$ cat src/rtl/harbinger_pkg.sv
// Shared synth constants and type definitions for the harbinger voice engine.
// Holds the voice allocator FSM encoding and default widths.
package harbinger_pkg;

   localparam int NVOICE_DEFAULT     = 8;
   localparam int NOTE_W_DEFAULT     = 7;
   localparam int AGE_W_DEFAULT      = 8;
   localparam int REL_CYCLES_DEFAULT = 24000;

   typedef enum logic [1:0] {
      IDLE  = 2'd0,
      SCAN  = 2'd1,
      APPLY = 2'd2
   } alloc_state_e;

endpackage

$ cat src/rtl/voice_slot.sv
// One polyphonic voice: gate, assigned note, age and release countdown.
// A note-on load wins over a note-off, a release decrement and an age increment.
module voice_slot
   import harbinger_pkg::*;
#(
   parameter int NOTE_W     = NOTE_W_DEFAULT,
   parameter int AGE_W      = AGE_W_DEFAULT,
   parameter int REL_CYCLES = REL_CYCLES_DEFAULT
) (
   input  logic              clk24,
   input  logic              rst,
   input  logic              on_load,
   input  logic              off_load,
   input  logic              age_inc,
   input  logic [NOTE_W-1:0] note_in,
   output logic              gate,
   output logic [NOTE_W-1:0] note,
   output logic [AGE_W-1:0]  age,
   output logic              busy,
   output logic              releasing
);

   localparam int REL_W = $clog2(REL_CYCLES + 1);
   localparam logic [REL_W-1:0] REL_LOAD = REL_W'(REL_CYCLES);
   localparam logic [AGE_W-1:0] AGE_MAX  = '1;

   logic [REL_W-1:0] rel_cnt;

   always_ff @(posedge clk24) begin
      if (rst) begin
         gate    <= 1'b0;
         note    <= '0;
         age     <= '0;
         rel_cnt <= '0;
      end else if (on_load) begin
         gate    <= 1'b1;
         note    <= note_in;
         age     <= '0;
         rel_cnt <= '0;
      end else begin
         if (off_load) begin
            gate    <= 1'b0;
            rel_cnt <= REL_LOAD;
         end else if (rel_cnt != '0) begin
            rel_cnt <= rel_cnt - 1'b1;
         end
         if (age_inc && (age != AGE_MAX)) begin
            age <= age + 1'b1;
         end
      end
   end

   assign busy      = gate | (rel_cnt != '0);
   assign releasing = ~gate & (rel_cnt != '0);

endmodule

$ cat src/rtl/voice_alloc.sv
// Polyphonic voice allocator: accepts note events, scans every voice once,
// then applies the note-on/note-off to the chosen voice in a single cycle.
module voice_alloc
   import harbinger_pkg::*;
#(
   parameter int NVOICE     = NVOICE_DEFAULT,
   parameter int NOTE_W     = NOTE_W_DEFAULT,
   parameter int REL_CYCLES = REL_CYCLES_DEFAULT,
   parameter int AGE_W      = AGE_W_DEFAULT
) (
   input  logic                     clk24,
   input  logic                     rst,
   input  logic                     ev_valid,
   output logic                     ev_ready,
   input  logic                     ev_on,
   input  logic [NOTE_W-1:0]        ev_note,
   output logic [NVOICE-1:0]        voice_trig,
   output logic [NVOICE-1:0]        voice_gate,
   output logic [NVOICE*NOTE_W-1:0] voice_note,
   output logic [NVOICE-1:0]        voice_busy,
   output logic                     steal
);

   localparam int IDX_W = $clog2(NVOICE);
   localparam logic [IDX_W-1:0] LAST_IDX = IDX_W'(NVOICE - 1);

   alloc_state_e state, state_next;

   logic              ev_on_q;
   logic [NOTE_W-1:0] ev_note_q;
   logic [IDX_W-1:0]  scan_idx;

   logic              match_found, free_found, rel_found, old_found;
   logic [IDX_W-1:0]  match_idx, free_idx, rel_idx, old_idx;
   logic [AGE_W-1:0]  old_age;

   logic [NVOICE-1:0] slot_gate, slot_busy, slot_rel;
   logic [NVOICE-1:0] on_load, off_load, age_inc;
   logic [NOTE_W-1:0] slot_note [NVOICE];
   logic [AGE_W-1:0]  slot_age  [NVOICE];

   logic              cur_gate, cur_busy, cur_rel;
   logic [NOTE_W-1:0] cur_note;
   logic [AGE_W-1:0]  cur_age;

   logic              accept;
   logic              do_on, do_off, stealing;
   logic [IDX_W-1:0]  target;

   assign accept = ev_valid & ev_ready;

   always_ff @(posedge clk24) begin
      if (rst) begin
         state <= IDLE;
      end else begin
         state <= state_next;
      end
   end

   always_comb begin
      state_next = state;
      case (state)
         IDLE:    if (accept) state_next = SCAN;
         SCAN:    if (scan_idx == LAST_IDX) state_next = APPLY;
         APPLY:   state_next = IDLE;
         default: state_next = IDLE;
      endcase
   end

   assign cur_gate = slot_gate[scan_idx];
   assign cur_busy = slot_busy[scan_idx];
   assign cur_rel  = slot_rel[scan_idx];
   assign cur_note = slot_note[scan_idx];
   assign cur_age  = slot_age[scan_idx];

   // Candidates keep the first hit in index order; the oldest only moves on a
   // strictly greater age so ties resolve to the lowest index.
   always_ff @(posedge clk24) begin
      if (rst) begin
         ev_ready    <= 1'b0;
         ev_on_q     <= 1'b0;
         ev_note_q   <= '0;
         scan_idx    <= '0;
         match_found <= 1'b0;
         free_found  <= 1'b0;
         rel_found   <= 1'b0;
         old_found   <= 1'b0;
         match_idx   <= '0;
         free_idx    <= '0;
         rel_idx     <= '0;
         old_idx     <= '0;
         old_age     <= '0;
      end else begin
         ev_ready <= (state_next == IDLE);
         case (state)
            IDLE: begin
               if (accept) begin
                  ev_on_q     <= ev_on;
                  ev_note_q   <= ev_note;
                  scan_idx    <= '0;
                  match_found <= 1'b0;
                  free_found  <= 1'b0;
                  rel_found   <= 1'b0;
                  old_found   <= 1'b0;
               end
            end
            SCAN: begin
               if (scan_idx != LAST_IDX) scan_idx <= scan_idx + 1'b1;
               if (!match_found && cur_gate && (cur_note == ev_note_q)) begin
                  match_found <= 1'b1;
                  match_idx   <= scan_idx;
               end
               if (!free_found && !cur_busy) begin
                  free_found <= 1'b1;
                  free_idx   <= scan_idx;
               end
               if (!rel_found && cur_rel) begin
                  rel_found <= 1'b1;
                  rel_idx   <= scan_idx;
               end
               if (cur_gate && (!old_found || (cur_age > old_age))) begin
                  old_found <= 1'b1;
                  old_idx   <= scan_idx;
                  old_age   <= cur_age;
               end
            end
            default: ;
         endcase
      end
   end

   always_comb begin
      target   = '0;
      do_on    = 1'b0;
      do_off   = 1'b0;
      stealing = 1'b0;
      if (state == APPLY) begin
         if (ev_on_q) begin
            do_on = 1'b1;
            if (match_found) begin
               target = match_idx;
            end else if (free_found) begin
               target = free_idx;
            end else if (rel_found) begin
               target = rel_idx;
            end else if (old_found) begin
               target   = old_idx;
               stealing = 1'b1;
            end else begin
               do_on = 1'b0;
            end
         end else if (match_found) begin
            do_off = 1'b1;
            target = match_idx;
         end
      end
   end

   for (genvar i = 0; i < NVOICE; i++) begin : g_slot
      assign on_load[i]  = do_on  && (target == IDX_W'(i));
      assign off_load[i] = do_off && (target == IDX_W'(i));
      assign age_inc[i]  = do_on  && slot_gate[i] && (target != IDX_W'(i));

      voice_slot #(
         .NOTE_W     (NOTE_W),
         .AGE_W      (AGE_W),
         .REL_CYCLES (REL_CYCLES)
      ) u_slot (
         .clk24     (clk24),
         .rst       (rst),
         .on_load   (on_load[i]),
         .off_load  (off_load[i]),
         .age_inc   (age_inc[i]),
         .note_in   (ev_note_q),
         .gate      (slot_gate[i]),
         .note      (slot_note[i]),
         .age       (slot_age[i]),
         .busy      (slot_busy[i]),
         .releasing (slot_rel[i])
      );

      assign voice_note[i*NOTE_W +: NOTE_W] = slot_note[i];
   end

   assign voice_trig = on_load;
   assign voice_gate = slot_gate;
   assign voice_busy = slot_busy;
   assign steal      = stealing;

endmodule

$ cat config.mk
export PLATFORM = asap7
export DESIGN_NAME = voice_alloc
export DESIGN_NICKNAME = d
export VERILOG_FILES = /design/src/rtl/harbinger_pkg.sv /design/src/rtl/voice_slot.sv /design/src/rtl/voice_alloc.sv
export SDC_FILE = /design/constraint.sdc
export NUM_CORES = 1
export LEC_CHECK = 0
export BUFFER_PORTS_ARGS = -buffer_cell BUFx2_ASAP7_75t_R
export CELL_PAD_IN_SITES_DETAIL_PLACEMENT = 0
export CELL_PAD_IN_SITES_GLOBAL_PLACEMENT = 1
export CORE_MARGIN = 2
export CORE_UTILIZATION = 49
export CORNER = WC
export DETAILED_ROUTE_END_ITERATION = 8
export GPL_TIMING_DRIVEN = 0
export PLACE_DENSITY_LB_ADDON = 0.1
export SYNTH_ARGS = -nofsm -noshare
export SYNTH_HDL_FRONTEND = slang
export SYNTH_SLANG_ARGS = --single-unit
$ cat constraint.sdc
# times in ps, capacitances in fF
create_clock -name clk24 -period 810 [get_ports clk24]
set_clock_uncertainty 5 [all_clocks]
set_input_delay 40.5 -clock clk24 [delete_from_list [all_inputs] [get_ports clk24]]
set_output_delay 40.5 -clock clk24 [all_outputs]
set_load 5 [all_outputs]
# Word-level counts from Yosys, hierarchy flattened
# Index checks and enable logic that the tools add are counted.
[op_classes] add_sub_neg=17 magnitude_cmp=3 n_eq_ne=33 mux=80 bitwise_logic=26 n_reduce_logical=106
[op_table] op="2-to-1 mux 15 bit" n=16
[op_table] op="nonzero test 15 bit" n=8
[op_table] op="subtractor 15 x 1 -> 15 bit (second input constant)" n=8
[op_table] op="adder 8 x 1 -> 8 bit (second input constant)" n=8
[op_table] op="!= test 8 bit (second input constant)" n=8
[op_table] op="logical AND 1 bit" n=45
[op_table] op="2-to-1 mux 1 bit" n=38
[op_table] op="nonzero test 2 bit" n=17
[op_table] op="2-to-1 mux 3 bit" n=9
[op_table] op="binary-select mux 8 bit (select 3 bit)" n=1
[op_table] op="OR reduction 3 bit" n=8
[op_table] op="binary-select mux 7 bit (select 3 bit)" n=1
[op_table] op="2-to-1 mux 8 bit" n=2
[op_table] op="OR reduction 2 bit" n=8
[op_table] op="== test 3 bit (second input constant)" n=5
[op_table] op="!= test 3 bit (second input constant)" n=5
[op_table] op="AND reduction 3 bit" n=5
[op_table] op="2-to-1 mux 7 bit" n=2
[op_table] op="!= test 2 bit (second input constant)" n=6
[op_table] op="AND reduction 2 bit" n=5
[op_table] op="bitwise AND 1 bit" n=9
[op_table] op="binary-select mux 1 bit (select 3 bit)" n=3
[op_table] op="greater-than comparator 8 bit" n=1
[op_table] op="inverter 1 bit" n=8
[op_table] op="other kinds (21)" n=39
[word_totals] reg_bits=286 in_bits=11 output_inout_bits=82 elab_cells=319

# Depth between registers and ports, before layout
# Gate-level depths: netlist of the first run.
[logic_depth] word_depth=10 mapped_depth=12 mapped_depth_nobuf=9

# Modules after synthesis
# Synthesis of the first run repeated with hierarchy kept, for this count alone.
[hier_totals] hier_cells=1997 hier_area_um2=240.934
[by_module_without_submodules] module="voice_slot (g_slot[0].u_slot ...)" instances=7 cells_each=180 area_each_um2=22.730 seq_area_each_um2=9.040
[by_module_without_submodules] module="voice_alloc" instances=1 cells_each=553 area_each_um2=58.976 seq_area_each_um2=11.081
[by_module_without_submodules] module="voice_slot (g_slot[7].u_slot)" instances=1 cells_each=184 area_each_um2=22.847 seq_area_each_um2=9.040

# Least setup slack after synthesis of the first run
# Ideal clock, no wire load.
[synth_timing] path_kind="register -> register" startpoint="register rel_found" endpoint="register g_slot[7].u_slot.note[6]" setup_ps=27.6 t_arrival_ps=549.6 t_required_ps=777.4 setup_slack_ps=227.8 path_stages_with_launch=12 path_buffers=4 synth_period_minus_slack_ps=582.2 cell_sequence="DFFHQNx1 -> BUFx4f -> OR2x2 -> OA211x2 -> OA31x2 -> OR3x1 -> OR3x1 -> BUFx2 -> BUFx2 -> NAND2x1 -> OA211x2 -> BUFx2"
[synth_between] elab_chain_len=7 word_cells_on_any_way=12 classes_between="1 x eq/ne; 10 x mux; 1 x reduce/logical"
[synth_lines] element="start, declared" line="voice_alloc.sv:33" rtl="logic match_found, free_found, rel_found, old_found;"
[synth_lines] element="start signal, assigned" line="voice_alloc.sv:86" rtl="rel_found <= 1'b0;"
[synth_lines] element="start signal, assigned" line="voice_alloc.sv:103" rtl="rel_found <= 1'b0;"
[synth_lines] element="start signal, assigned" line="voice_alloc.sv:118" rtl="rel_found <= 1'b1;"
[synth_lines] element="2-to-1 mux 3 bit" line="voice_alloc.sv:144" rtl="end else if (rel_found) begin"
[synth_lines] element="2-to-1 mux 3 bit" line="voice_alloc.sv:142" rtl="end else if (free_found) begin"
[synth_lines] element="2-to-1 mux 3 bit" line="voice_alloc.sv:140" rtl="if (match_found) begin"
[synth_lines] element="2-to-1 mux 3 bit" line="voice_alloc.sv:138" rtl="if (ev_on_q) begin"
[synth_lines] element="2-to-1 mux 3 bit" line="voice_alloc.sv:137" rtl="if (state == APPLY) begin"
[synth_lines] element="== test 3 bit" line="voice_alloc.sv:160" rtl="assign on_load[i] = do_on && (target == IDX_W'(i));"
[synth_lines] element="logical AND 1 bit *" line="voice_alloc.sv:160"
[synth_lines] element="end signal, assigned" line="voice_slot.sv:37" rtl="note <= note_in;"
[synth_lines] element="end, declared" line="voice_slot.sv:17" rtl="output logic [NOTE_W-1:0] note,"
# Every way passes the cells marked *; elsewhere a longest branch is shown, timed or not.
# A chain may end at the register's enable or synchronous reset.

# Worst setup path in the final report of the first run
[layout_timing] startpoint="register rel_found" endpoint="output port voice_trig[3]"
[layout_between] elab_chain_len=7 word_cells_on_any_way=12 classes_between="1 x eq/ne; 10 x mux; 1 x reduce/logical"
[layout_lines] element="2-to-1 mux 3 bit" line="voice_alloc.sv:144"
[layout_lines] element="2-to-1 mux 3 bit" line="voice_alloc.sv:142"
[layout_lines] element="2-to-1 mux 3 bit" line="voice_alloc.sv:140"
[layout_lines] element="2-to-1 mux 3 bit" line="voice_alloc.sv:138"
[layout_lines] element="2-to-1 mux 3 bit" line="voice_alloc.sv:137"
[layout_lines] element="== test 3 x 2 -> 1 bit" line="voice_alloc.sv:160"
[layout_lines] element="logical AND 1 bit *" line="voice_alloc.sv:160"
[layout_lines] element="end, declared" line="voice_alloc.sv:17" rtl="output logic [NVOICE-1:0] voice_trig,"
# Marks and branches as above.

==> results of run 1 <==
## cell families after synthesis
kind of cell	after synthesis
simple gates	685
compound gates	431
buf+inv	341
flops	286
xor+xnor	85
## power by group
group | internal (W) | switching, W | total (W)
logic | 0.0000537 | 0.0000475 | 0.000104
clock network | 0.000163 | 0.000119 | 0.000282
registers | 0.000346 | 0.00000763 | 0.000355
total | 0.000563 | 0.000174 | 0.000741
## stage by stage
stage	util, %	total power (W)	instances	instance area [sq um]	hold slack (ps)
finish	54.4	0.000741	2113	251	8.67
global route	54.4	0.000757	2113	251	5.52
CTS	54.3	0.000743	2112	251	8.04
detailed placement	52.5	0.000469	2078	243	81.2
global placement	52.5	0.000468	2078	243	80.5
floorplan	-	0.000454	1828	231	76.4
## registers in the layout (all words and copies together) (netlist names)
signal	flops
free_idx	3
match_found	1
rel_idx	3
scan_idx	3
g_slot.u_slot.rel_cnt	120
g_slot.u_slot.gate	8
old_idx	3
free_found	1
g_slot.u_slot.age	64
old_found	1
ev_ready	1
ev_on_q	1
ev_note_q	7
g_slot.u_slot.note	56
old_age	8
rel_found	1
match_idx	3
state	2
## metal layers
layer | part of all wire, % | vias to the layer above | routed length [microns] | track usage, %
M4 | 9.6 | 133 | 549 | 2.50
M1 | - | 6428 | - | -
M5 | 2.9 | 0 | 165 | 1.97
M3 | 47 | 945 | 2700 | 19.5
M2 | 40 | 9265 | 2330 | 24.2
M6 | 0 | 0 | 0 | 0
M7 | 0 | - | 0 | 0
## final timing paths
| check | startpoint | to | depth (start not counted) |
|---|---|---|---|
| hold / removal | ev_note[1] | ev_note_q[1]$_SDFFE_PP0P_ | 4 |
| hold reg to reg | old_idx[2]$_SDFFE_PP0P_ | old_idx[2]$_SDFFE_PP0P_ | 1 |
| setup / recovery | rel_found$_SDFFE_PP0P_ | voice_trig[3] | 12 |
| setup reg to reg | scan_idx[2]$_SDFFE_PP0P_ | match_idx[1]$_SDFFE_PP0P_ | 11 |
## what timing repair did
action / CTS / global route
gates resized for setup: 3 / 3
setup buffers: 1 / 1
setup endpoints to repair: 1 / 2
hold buffers: 0 / 0
## critical path, delay by kind of cell (launching register included)
family,cells,cell delay [ps]
compound gates,2,104
simple gates,4,146
buf+inv,6,270
flops,1,78
## layout by cell type, fill, tap and decap left out, types with 3 or more instances in the layout
| cell type | instances |
|---|---|
| AND2x2 | 126 |
| AND3x1 | 116 |
| AND4x1 | 51 |
| AND5x1 | 15 |
| AO211x2 | 3 |
| AO21x1 | 65 |
| AO221x1 | 5 |
| AO32x1 | 3 |
| AOI211x1 | 13 |
| AOI21x1 | 43 |
| AOI221x1 | 3 |
| BUFx10 | 5 |
| BUFx12f | 3 |
| BUFx16f | 16 |
| BUFx2 | 260 |
| BUFx3 | 18 |
| BUFx4f | 6 |
| BUFx6f | 4 |
| BUFx8 | 3 |
| DFFHQNx1 | 286 |
| INVx1 | 144 |
| INVx2 | 5 |
| NAND2x1 | 122 |
| NAND3x1 | 8 |
| NOR2x1 | 70 |
| NOR3x1 | 15 |
| OA211x2 | 136 |
| OA21x2 | 116 |
| OA22x2 | 3 |
| OA31x2 | 5 |
| OAI21x1 | 32 |
| OR2x2 | 52 |
| OR3x1 | 82 |
| OR4x1 | 21 |
| OR5x1 | 4 |
| XNOR2x2 | 70 |
| XOR2x2 | 15 |
## synth_stat cells (52+ instances only)
master / count / share of area [%]
AND2x2: 126 / 4.8
OR2x2: 52 / 2.0
AO21x1: 65 / 2.5
AND3x1: 116 / 4.4
BUFx2: 162 / 5.1
DFFHQNx1: 286 / 36
XNOR2x2: 70 / 4.9
NOR2x1: 70 / 2.6
NAND2x1: 122 / 4.6
OR3x1: 82 / 3.1
OA211x2: 136 / 6.9
OA21x2: 116 / 5.1
INVx1: 145 / 2.7
## cell type report
class	count	area share, %
buffer	190	6.03
clock buffer	33	3.25
inverter	151	2.68
multi-input combinational	1201	50.3
sequential	286	33.2
tap	158	1.83
timing repair buffer	94	2.73
==> flow_summary.yaml, run 1 <==
logic_synthesis:
  synth_xor_area_share_pct: 5.89
  async_flop_share_pct: 0
  synth.yosys.seq_area_share_pct: 36.1
  synth_cell_type_count: 39
  synthSimpleGateAreaFrac_pct: 27.4
  synthFlopType: "DFFHQNx1"
  synth_compound_area_share_pct: 21.2
  syn-mean-instance-area_sq_um: 0.127
  synth_warnings: 1
  synth_comb_area_leader: "simple AND/OR/NAND/NOR gates"
  ys_seq_elements: 286
  mappedNetlistArea_sq_um: 231
  synth_fa_ha_area_share_pct: 0
  synth_nets: 1839
  synth_cells: 1828
sta:
  slew_violations: 0
  post-route-period-util_pct: 96.7
  slew_headroom_pct: 54.3
  period_minus_slack_ps: 783
  worst_slack_ps: 26.7
  setup_viol: 0
  finalHoldViolations: 0
  tightest_slew_ps: 146
  rsz0062_at_grt: "false"
  fmax_mhz: 1280
  setup_tns_ps: 0
floorplanning:
  core_sq_um: 462
  initial_core_util_pct: 50.1
  ios: 93
  die_w_microns: 25.7
  die_y_microns: 25.7
  fp.dieArea_sq_um: 662
  row_count: 79
clocking:
  clk_root_buffer_cell: "BUFx8"
  cts_tree: "done"
  clock_latency_ps: 128
  clock_path_buffers: 3
  cts_buffers: 19
  cts_max_level: 1
  clock-sinks: 286
  clk_pin_slew_ps: 28
critical_path:
  crit_path_max_incr_delay_ps: 78
  crit_arrival_ps: 738
  path_max_fanout: 10
  timing_worst_setup_path_type: "register to primary output"
  rrSetupSlack_ps: 133
  cp.required_ps: 765
  startpoint_type: "register"
  cp_slowest_cell: "DFFHQNx1"
  cp_cell_sequence: "BUFx4f -> OR2x2 -> OA211x2 -> OA31x2 -> NOR2x1 -> BUFx3 -> AND2x2 -> NAND2x1 -> INVx3 -> BUFx4f -> BUFx2 -> BUFx2"
  end_kind: "primary output"
grt:
  grt-ovfl-total: 0
  grt_max_degree: 21
  grt_pass1_vias: 14700
  grt_pass1_wl_microns: 8430
  grt_use_total_pct: 9.91
layout:
  layout.nets: 1954
  drive_above_1_share_pct: 43.8
  seqCellArea_sq_um: 83.4
  nFillCells: 2541
  multiInputGateArea_sq_um: 126
  antenna_cells: 0
  area_growth_syn_to_layout_pct: 8.57
routing:
  drc_errors: 0
  wirelength_microns: 5750
  ant_nets: 0
  wl_per_cell_microns: 2.72
  drtIter0Drc: 473
  firstDrtPassIters: 4
  num_vias: 16800
  via_per_inst: 7.94
power:
  max-vdd-ir-drop_mv: 2.66
  leakage_nw: 4040
  p_per_area_nw_per_um2: 2950
place:
  gp_congestion: 0.615
  dp_worst_setup_slack_ps: 121
  port_buffers: 92
  hpwlAfterDp_microns: 4310
run:
  cap_violations: 0
outcome:
  status: "finished clean"
hold_path:
  hold_class: "input pin to register"
(Power assumes the default switching activity.)
==> run 2, diff against run 1 <==
clock period = 865 ps   (was 810 ps; I/O delays follow)
==> run 2 against run 1 <==
Combinational power is 6% lower; critical path type unchanged; critical endpoint unchanged; clock power down 6%; flip-flop and latch count is the same; sequential share of layout area about the same; global-route usage did not move; first-iteration DRC count decreased by 6.3%; utilization down 0.079 points; via count about the same.
==> flow_summary.yaml, run 2 (synthesized netlist as in run 1, its figures left out) <==
critical_path:
  path_buf_inv: 5
  critPathMostFrequentCell: "BUFx2"
  cp_slowest_cell: "DFFHQNx1"
  crit_arrival_ps: 783
  path_max_fanout: 10
  worstReg2RegEnd: "g_slot[1].u_slot.age[7]$_SDFFE_PP0P_"
  cp.required_ps: 817
  reg2regPathDepth: 9
  end_kind: "primary output"
  startpoint_type: "register"
  rrSetupSlack_ps: 175
  timing_worst_setup_path_type: "register to primary output"
  cpLargestDelayFamily: "buffers and inverters"
  cp_cell_sequence: "OR2x2 -> OA211x2 -> OA31x2 -> NOR2x1 -> BUFx2 -> AND2x2 -> NAND2x1 -> INVx2 -> BUFx3 -> BUFx2 -> BUFx2"
  crit_path_max_incr_delay_ps: 116
  r2r-start: "state[1]$_SDFF_PP0_"
power:
  p_per_area_nw_per_um2: 2770
  pwr-share-comb_pct: 14.1
  p_int_w: 0.000527
  p_switching_w: 0.000163
  clkPwrFrac_pct: 38.1
  leakage_nw: 4030
  seqPwrFrac_pct: 47.9
  swShare_pct: 23.4
  max-vdd-ir-drop_mv: 2.49
place:
  hpwlAfterDp_microns: 4310
  dp_cells: 2078
  port_buffers: 92
  gp_congestion: 0.615
layout:
  drive_above_1_share_pct: 43.7
  antenna_cells: 0
  reg_top3: "g_slot.u_slot.rel_cnt (120), g_slot.u_slot.age (64), g_slot.u_slot.note (56)"
  regMostFlops: "g_slot.u_slot.rel_cnt"
  layout_common_cells: "DFFHQNx1, BUFx2, INVx1"
  largest_reg_flops: 120
  layout_commonest_cell: "DFFHQNx1"
  final_cell_count_no_fill: 2111
  layout.nets: 1952
  area_growth_syn_to_layout_pct: 8.42
floorplanning:
  die_w_microns: 25.7
  fp.dieArea_sq_um: 662
  core_sq_um: 462
  ios: 93
  row_count: 79
  die_y_microns: 25.7
  initial_core_util_pct: 50.1
sta:
  tightest_slew_ps: 151
  setup_tns_ps: 0
  setup_viol: 0
  fmax_mhz: 1200
  rsz0062_at_grt: "false"
  slew_headroom_pct: 52.8
  period_minus_slack_ps: 831
  post-route-period-util_pct: 96.1
  slew_violations: 0
  finalHoldViolations: 0
hold_path:
  hold_path_depth: 4
  hold_end: "ev_note_q[1]$_SDFFE_PP0P_"
  holdCritStartpoint: "ev_note[1]"
  hold_class: "input pin to register"
clocking:
  clock_latency_ps: 128
  cts_buffers: 19
  cts_resized: 0
  postCtsSetupRepairBufs: 0
  cts_max_level: 1
  clk_pin_slew_ps: 28
  holdBufCountCts: 0
  clock_path_buffers: 3
  clock-sinks: 286
  clk_root_buffer_cell: "BUFx8"
  cts_tree: "done"
routing:
  firstDrtPassIters: 4
  drtIter0Drc: 443
  ant_nets: 0
  wl_per_cell_microns: 2.72
  wirelength_microns: 5750
  drc_errors: 0
  num_vias: 16800
  via_per_inst: 7.95
grt:
  grt_pass1_vias: 14700
  grt_use_total_pct: 9.91
  grt-ovfl-total: 0
  grt_max_degree: 21
  grt_pass1_wl_microns: 8430
run:
  cap_violations: 0
outcome:
  status: "finished clean"
## run 2: cell types whose count changed in the layout (fill, tap and decap cells not counted), sizes merged
cell	change
BUF	-2
## run 2: cell type report
cell class	instances	area, sq um
multi-input combinational	1201	126
fill	2536	211
clock buffer	33	8.15
tap	158	4.61
sequential	286	83.4
inverter	151	6.69
timing repair buffer	92	6.71
buffer	190	15.1
## run 2: worst min-delay path, cell delays in order
cell and delay [ps]:
BUFx2 19, OR2x2 25, OA211x2 31, BUFx2 24
## run 2: layer usage
layer	global-route usage (%)	vias up	wire, microns
M1	-	6425	-
M2	24.2	9302	2340
M3	19.5	913	2690
M4	2.50	142	541
M5	1.97	0	177
M6	0	0	0
M7	0	-	0
## run 2: power by group through the flow
stage	Combinational [W]	Sequential, W	Clock, W
global placement	0.0000963	0.000342	0
finish	0.0000975	0.000332	0.000264
CTS	0.0000972	0.000332	0.000266
floorplan	0.0000841	0.000341	0
detailed placement	0.0000968	0.000342	0
global route	0.000102	0.000332	0.000275
## run 2: per-stage QoR
step | utilization (%) | total power [W] | setup slack [ps] | area, sq um | hold WS, ps
4_1_cts | 54.3 | 0.000696 | 37.1 | 251 | 10.8
3_3_place_gp | 52.5 | 0.000439 | 177 | 243 | 80.5
3_5_place_dp | 52.5 | 0.000439 | 173 | 243 | 81.2
5_1_grt | 54.3 | 0.000709 | 11.3 | 251 | 8.27
2_1_floorplan | - | 0.000426 | 283 | 231 | 76.4
6_report | 54.3 | 0.000694 | 33.5 | 251 | 11.1
## run 2: worst max-delay path by stage
stage | startpoint | depth (start not counted) | slack, ps | end
final | old_found$_SDFFE_PP0P_ | 11 | 34 | voice_trig[3]
after global routing | free_found$_SDFFE_PP0P_ | 11 | 11 | voice_trig[3]
after CTS | old_found$_SDFFE_PP0P_ | 11 | 37 | voice_trig[3]
after detailed placement | old_found$_SDFFE_PP0P_ | 11 | 173 | voice_trig[3]
after global placement | old_found$_SDFFE_PP0P_ | 11 | 177 | voice_trig[3]
after floorplan | rel_found$_SDFFE_PP0P_ | 11 | 283 | g_slot[7].u_slot.note[6]$_SDFFE_PP0P_
==> run 3, diff against run 2 <==
PLACE_DENSITY = 0.91   (was not set)
PLACE_DENSITY_LB_ADDON = not set   (was 0.1)
==> run 3 against run 2 <==
Clock power decreased by 6%; largest power group unchanged; largest cell class unchanged; combinational power about the same; cell area decreased by 0.24%; register-to-register slack improved by 8 ps; highest routed layer unchanged; critical path type unchanged; non-clock buffer count unchanged.
==> flow_summary.yaml, run 3 (synthesized netlist as in run 1, its figures left out) <==
outcome:
  status: "finished clean"
power:
  p_switching_w: 0.000163
  p_int_w: 0.000511
  pwr-share-comb_pct: 14.4
  seqPwrFrac_pct: 49.0
  power.total_w: 0.000678
  clkPwrFrac_pct: 36.6
  max-vdd-ir-drop_mv: 2.76
  p_per_area_nw_per_um2: 2710
  leakage_nw: 4020
  swShare_pct: 24.1
floorplanning:
  initial_core_util_pct: 50.1
  die_y_microns: 25.7
  core_sq_um: 462
  ios: 93
  fp.dieArea_sq_um: 662
  die_w_microns: 25.7
  row_count: 79
layout:
  antenna_cells: 0
  layout.nets: 1951
  layout_common_cells: "DFFHQNx1, BUFx2, INVx1"
  area_growth_syn_to_layout_pct: 8.15
  largest_reg_flops: 120
  layout_commonest_cell: "DFFHQNx1"
  regMostFlops: "g_slot.u_slot.rel_cnt"
  drive_above_1_share_pct: 43.6
  reg_top3: "g_slot.u_slot.rel_cnt (120), g_slot.u_slot.age (64), g_slot.u_slot.note (56)"
  final_cell_count_no_fill: 2110
critical_path:
  timing_worst_setup_path_type: "register to primary output"
  rrSetupSlack_ps: 183
  cp-endpoint: "voice_trig[3]"
  end_kind: "primary output"
  crit_arrival_ps: 785
  cp.required_ps: 817
  cp_slowest_cell: "DFFHQNx1"
  crit_start: "old_found$_SDFFE_PP0P_"
  path_max_fanout: 10
  cp_cell_sequence: "OR2x2 -> OA211x2 -> OA31x2 -> NOR2x1 -> BUFx2 -> AND2x2 -> NAND2x1 -> INVx2 -> BUFx3 -> BUFx2 -> BUFx2"
  r2r-start: "free_found$_SDFFE_PP0P_"
  critPathMostFrequentCell: "BUFx2"
  reg2regPathDepth: 11
  crit_path_max_incr_delay_ps: 116
  startpoint_type: "register"
  worstReg2RegEnd: "g_slot[3].u_slot.age[6]$_SDFFE_PP0P_"
place:
  gp_congestion: 0.610
  port_buffers: 92
  hpwlAfterDp_microns: 4160
  dp_worst_setup_slack_ps: 182
  dp_cells: 2078
routing:
  ant_nets: 0
  wl_per_cell_microns: 2.63
  num_vias: 17100
  drtIter0Drc: 370
  wirelength_microns: 5550
  firstDrtPassIters: 5
  via_per_inst: 8.10
  drc_errors: 0
clocking:
  cts_resized: 0
  cts_tree: "done"
  clock_path_buffers: 3
  postCtsSetupRepairBufs: 0
  clock-sinks: 286
  clk_root_buffer_cell: "BUFx8"
  cts_max_level: 1
  clk_pin_slew_ps: 23
  cts_buffers: 18
  holdBufCountCts: 0
  clock_latency_ps: 128
sta:
  tightest_slew_ps: 141
  hold-worst-slack_ps: 15.1
  setup_viol: 0
  slew_headroom_pct: 56.1
  slew_violations: 0
  worst_slack_ps: 32.1
  period_minus_slack_ps: 833
  fmax_mhz: 1200
  setup_tns_ps: 0
  post-route-period-util_pct: 96.3
  rsz0062_at_grt: "false"
  finalHoldViolations: 0
grt:
  grt_pass1_wl_microns: 8320
  grt_use_total_pct: 9.64
  grt_pass1_vias: 15100
  grt_max_degree: 23
  grt-ovfl-total: 0
hold_path:
  hold_class: "input pin to register"
  hold_path_depth: 4
run:
  cap_violations: 0
## run 3: cell types whose count changed in the layout (fill, tap and decap cells not counted), sizes merged
cell  previous run  this run
BUF            315       309
INV            151       156
## run 3: worst max-delay path: cells and delay by family (launching register included)
family	cells	cell delay, ps
AOI/OAI and AO/OA	2	97
buffers and inverters	5	268
DFF	1	116
and+or+nand+nor	4	166
## run 3: stage by stage
stage / cell area, sq um / utilization [%]
2_1_floorplan: 231 / -
3_5_place_dp: 243 / 52.5
6_report: 250 / 54.2
3_3_place_gp: 243 / 52.5
4_1_cts: 250 / 54.2
5_1_grt: 250 / 54.2
## run 3: layout make-up
type | instances | area [sq um]
fill | 2341 | 212
timing repair buffer | 92 | 6.71
inverter | 151 | 6.69
buffer | 190 | 15.1
multi-input combinational | 1201 | 126
clock inverter | 5 | 0.408
clock buffer | 27 | 7.13
sequential | 286 | 83.4
tap | 158 | 4.61
## run 3: worst min path at each step
| stage | from | end | slack [ps] |
|---|---|---|---|
| finish | ev_note[5] | ev_note_q[5]$_SDFFE_PP0P_ | 15 |
| global route | ev_note[5] | ev_note_q[5]$_SDFFE_PP0P_ | 11 |
| CTS | ev_note[5] | ev_note_q[5]$_SDFFE_PP0P_ | 11 |
| detailed placement | old_idx[2]$_SDFFE_PP0P_ | old_idx[2]$_SDFFE_PP0P_ | 80 |
| global placement | old_idx[2]$_SDFFE_PP0P_ | old_idx[2]$_SDFFE_PP0P_ | 80 |
| floorplan | old_idx[0]$_SDFFE_PP0P_ | old_idx[0]$_SDFFE_PP0P_ | 76 |
## run 3: power by group through the flow
stage	clock (W)	combinational [W]	sequential, W
final	0.000249	0.0000977	0.000332
after global routing	0.000258	0.000101	0.000332
after CTS	0.000249	0.0000970	0.000332
after detailed placement	0	0.0000966	0.000342
after global placement	0	0.0000955	0.000342
after floorplan	0	0.0000841	0.000341
## run 3: per-layer routing
layer | vias to the layer above | wire length (microns) | global-route usage (%)
M4 | 143 | 702 | 2.54
M1 | 6423 | - | -
M7 | - | 0 | 0
M2 | 9304 | 2030 | 23.0
M5 | 0 | 139 | 1.45
M3 | 1215 | 2680 | 19.7
M6 | 0 | 0 | 0
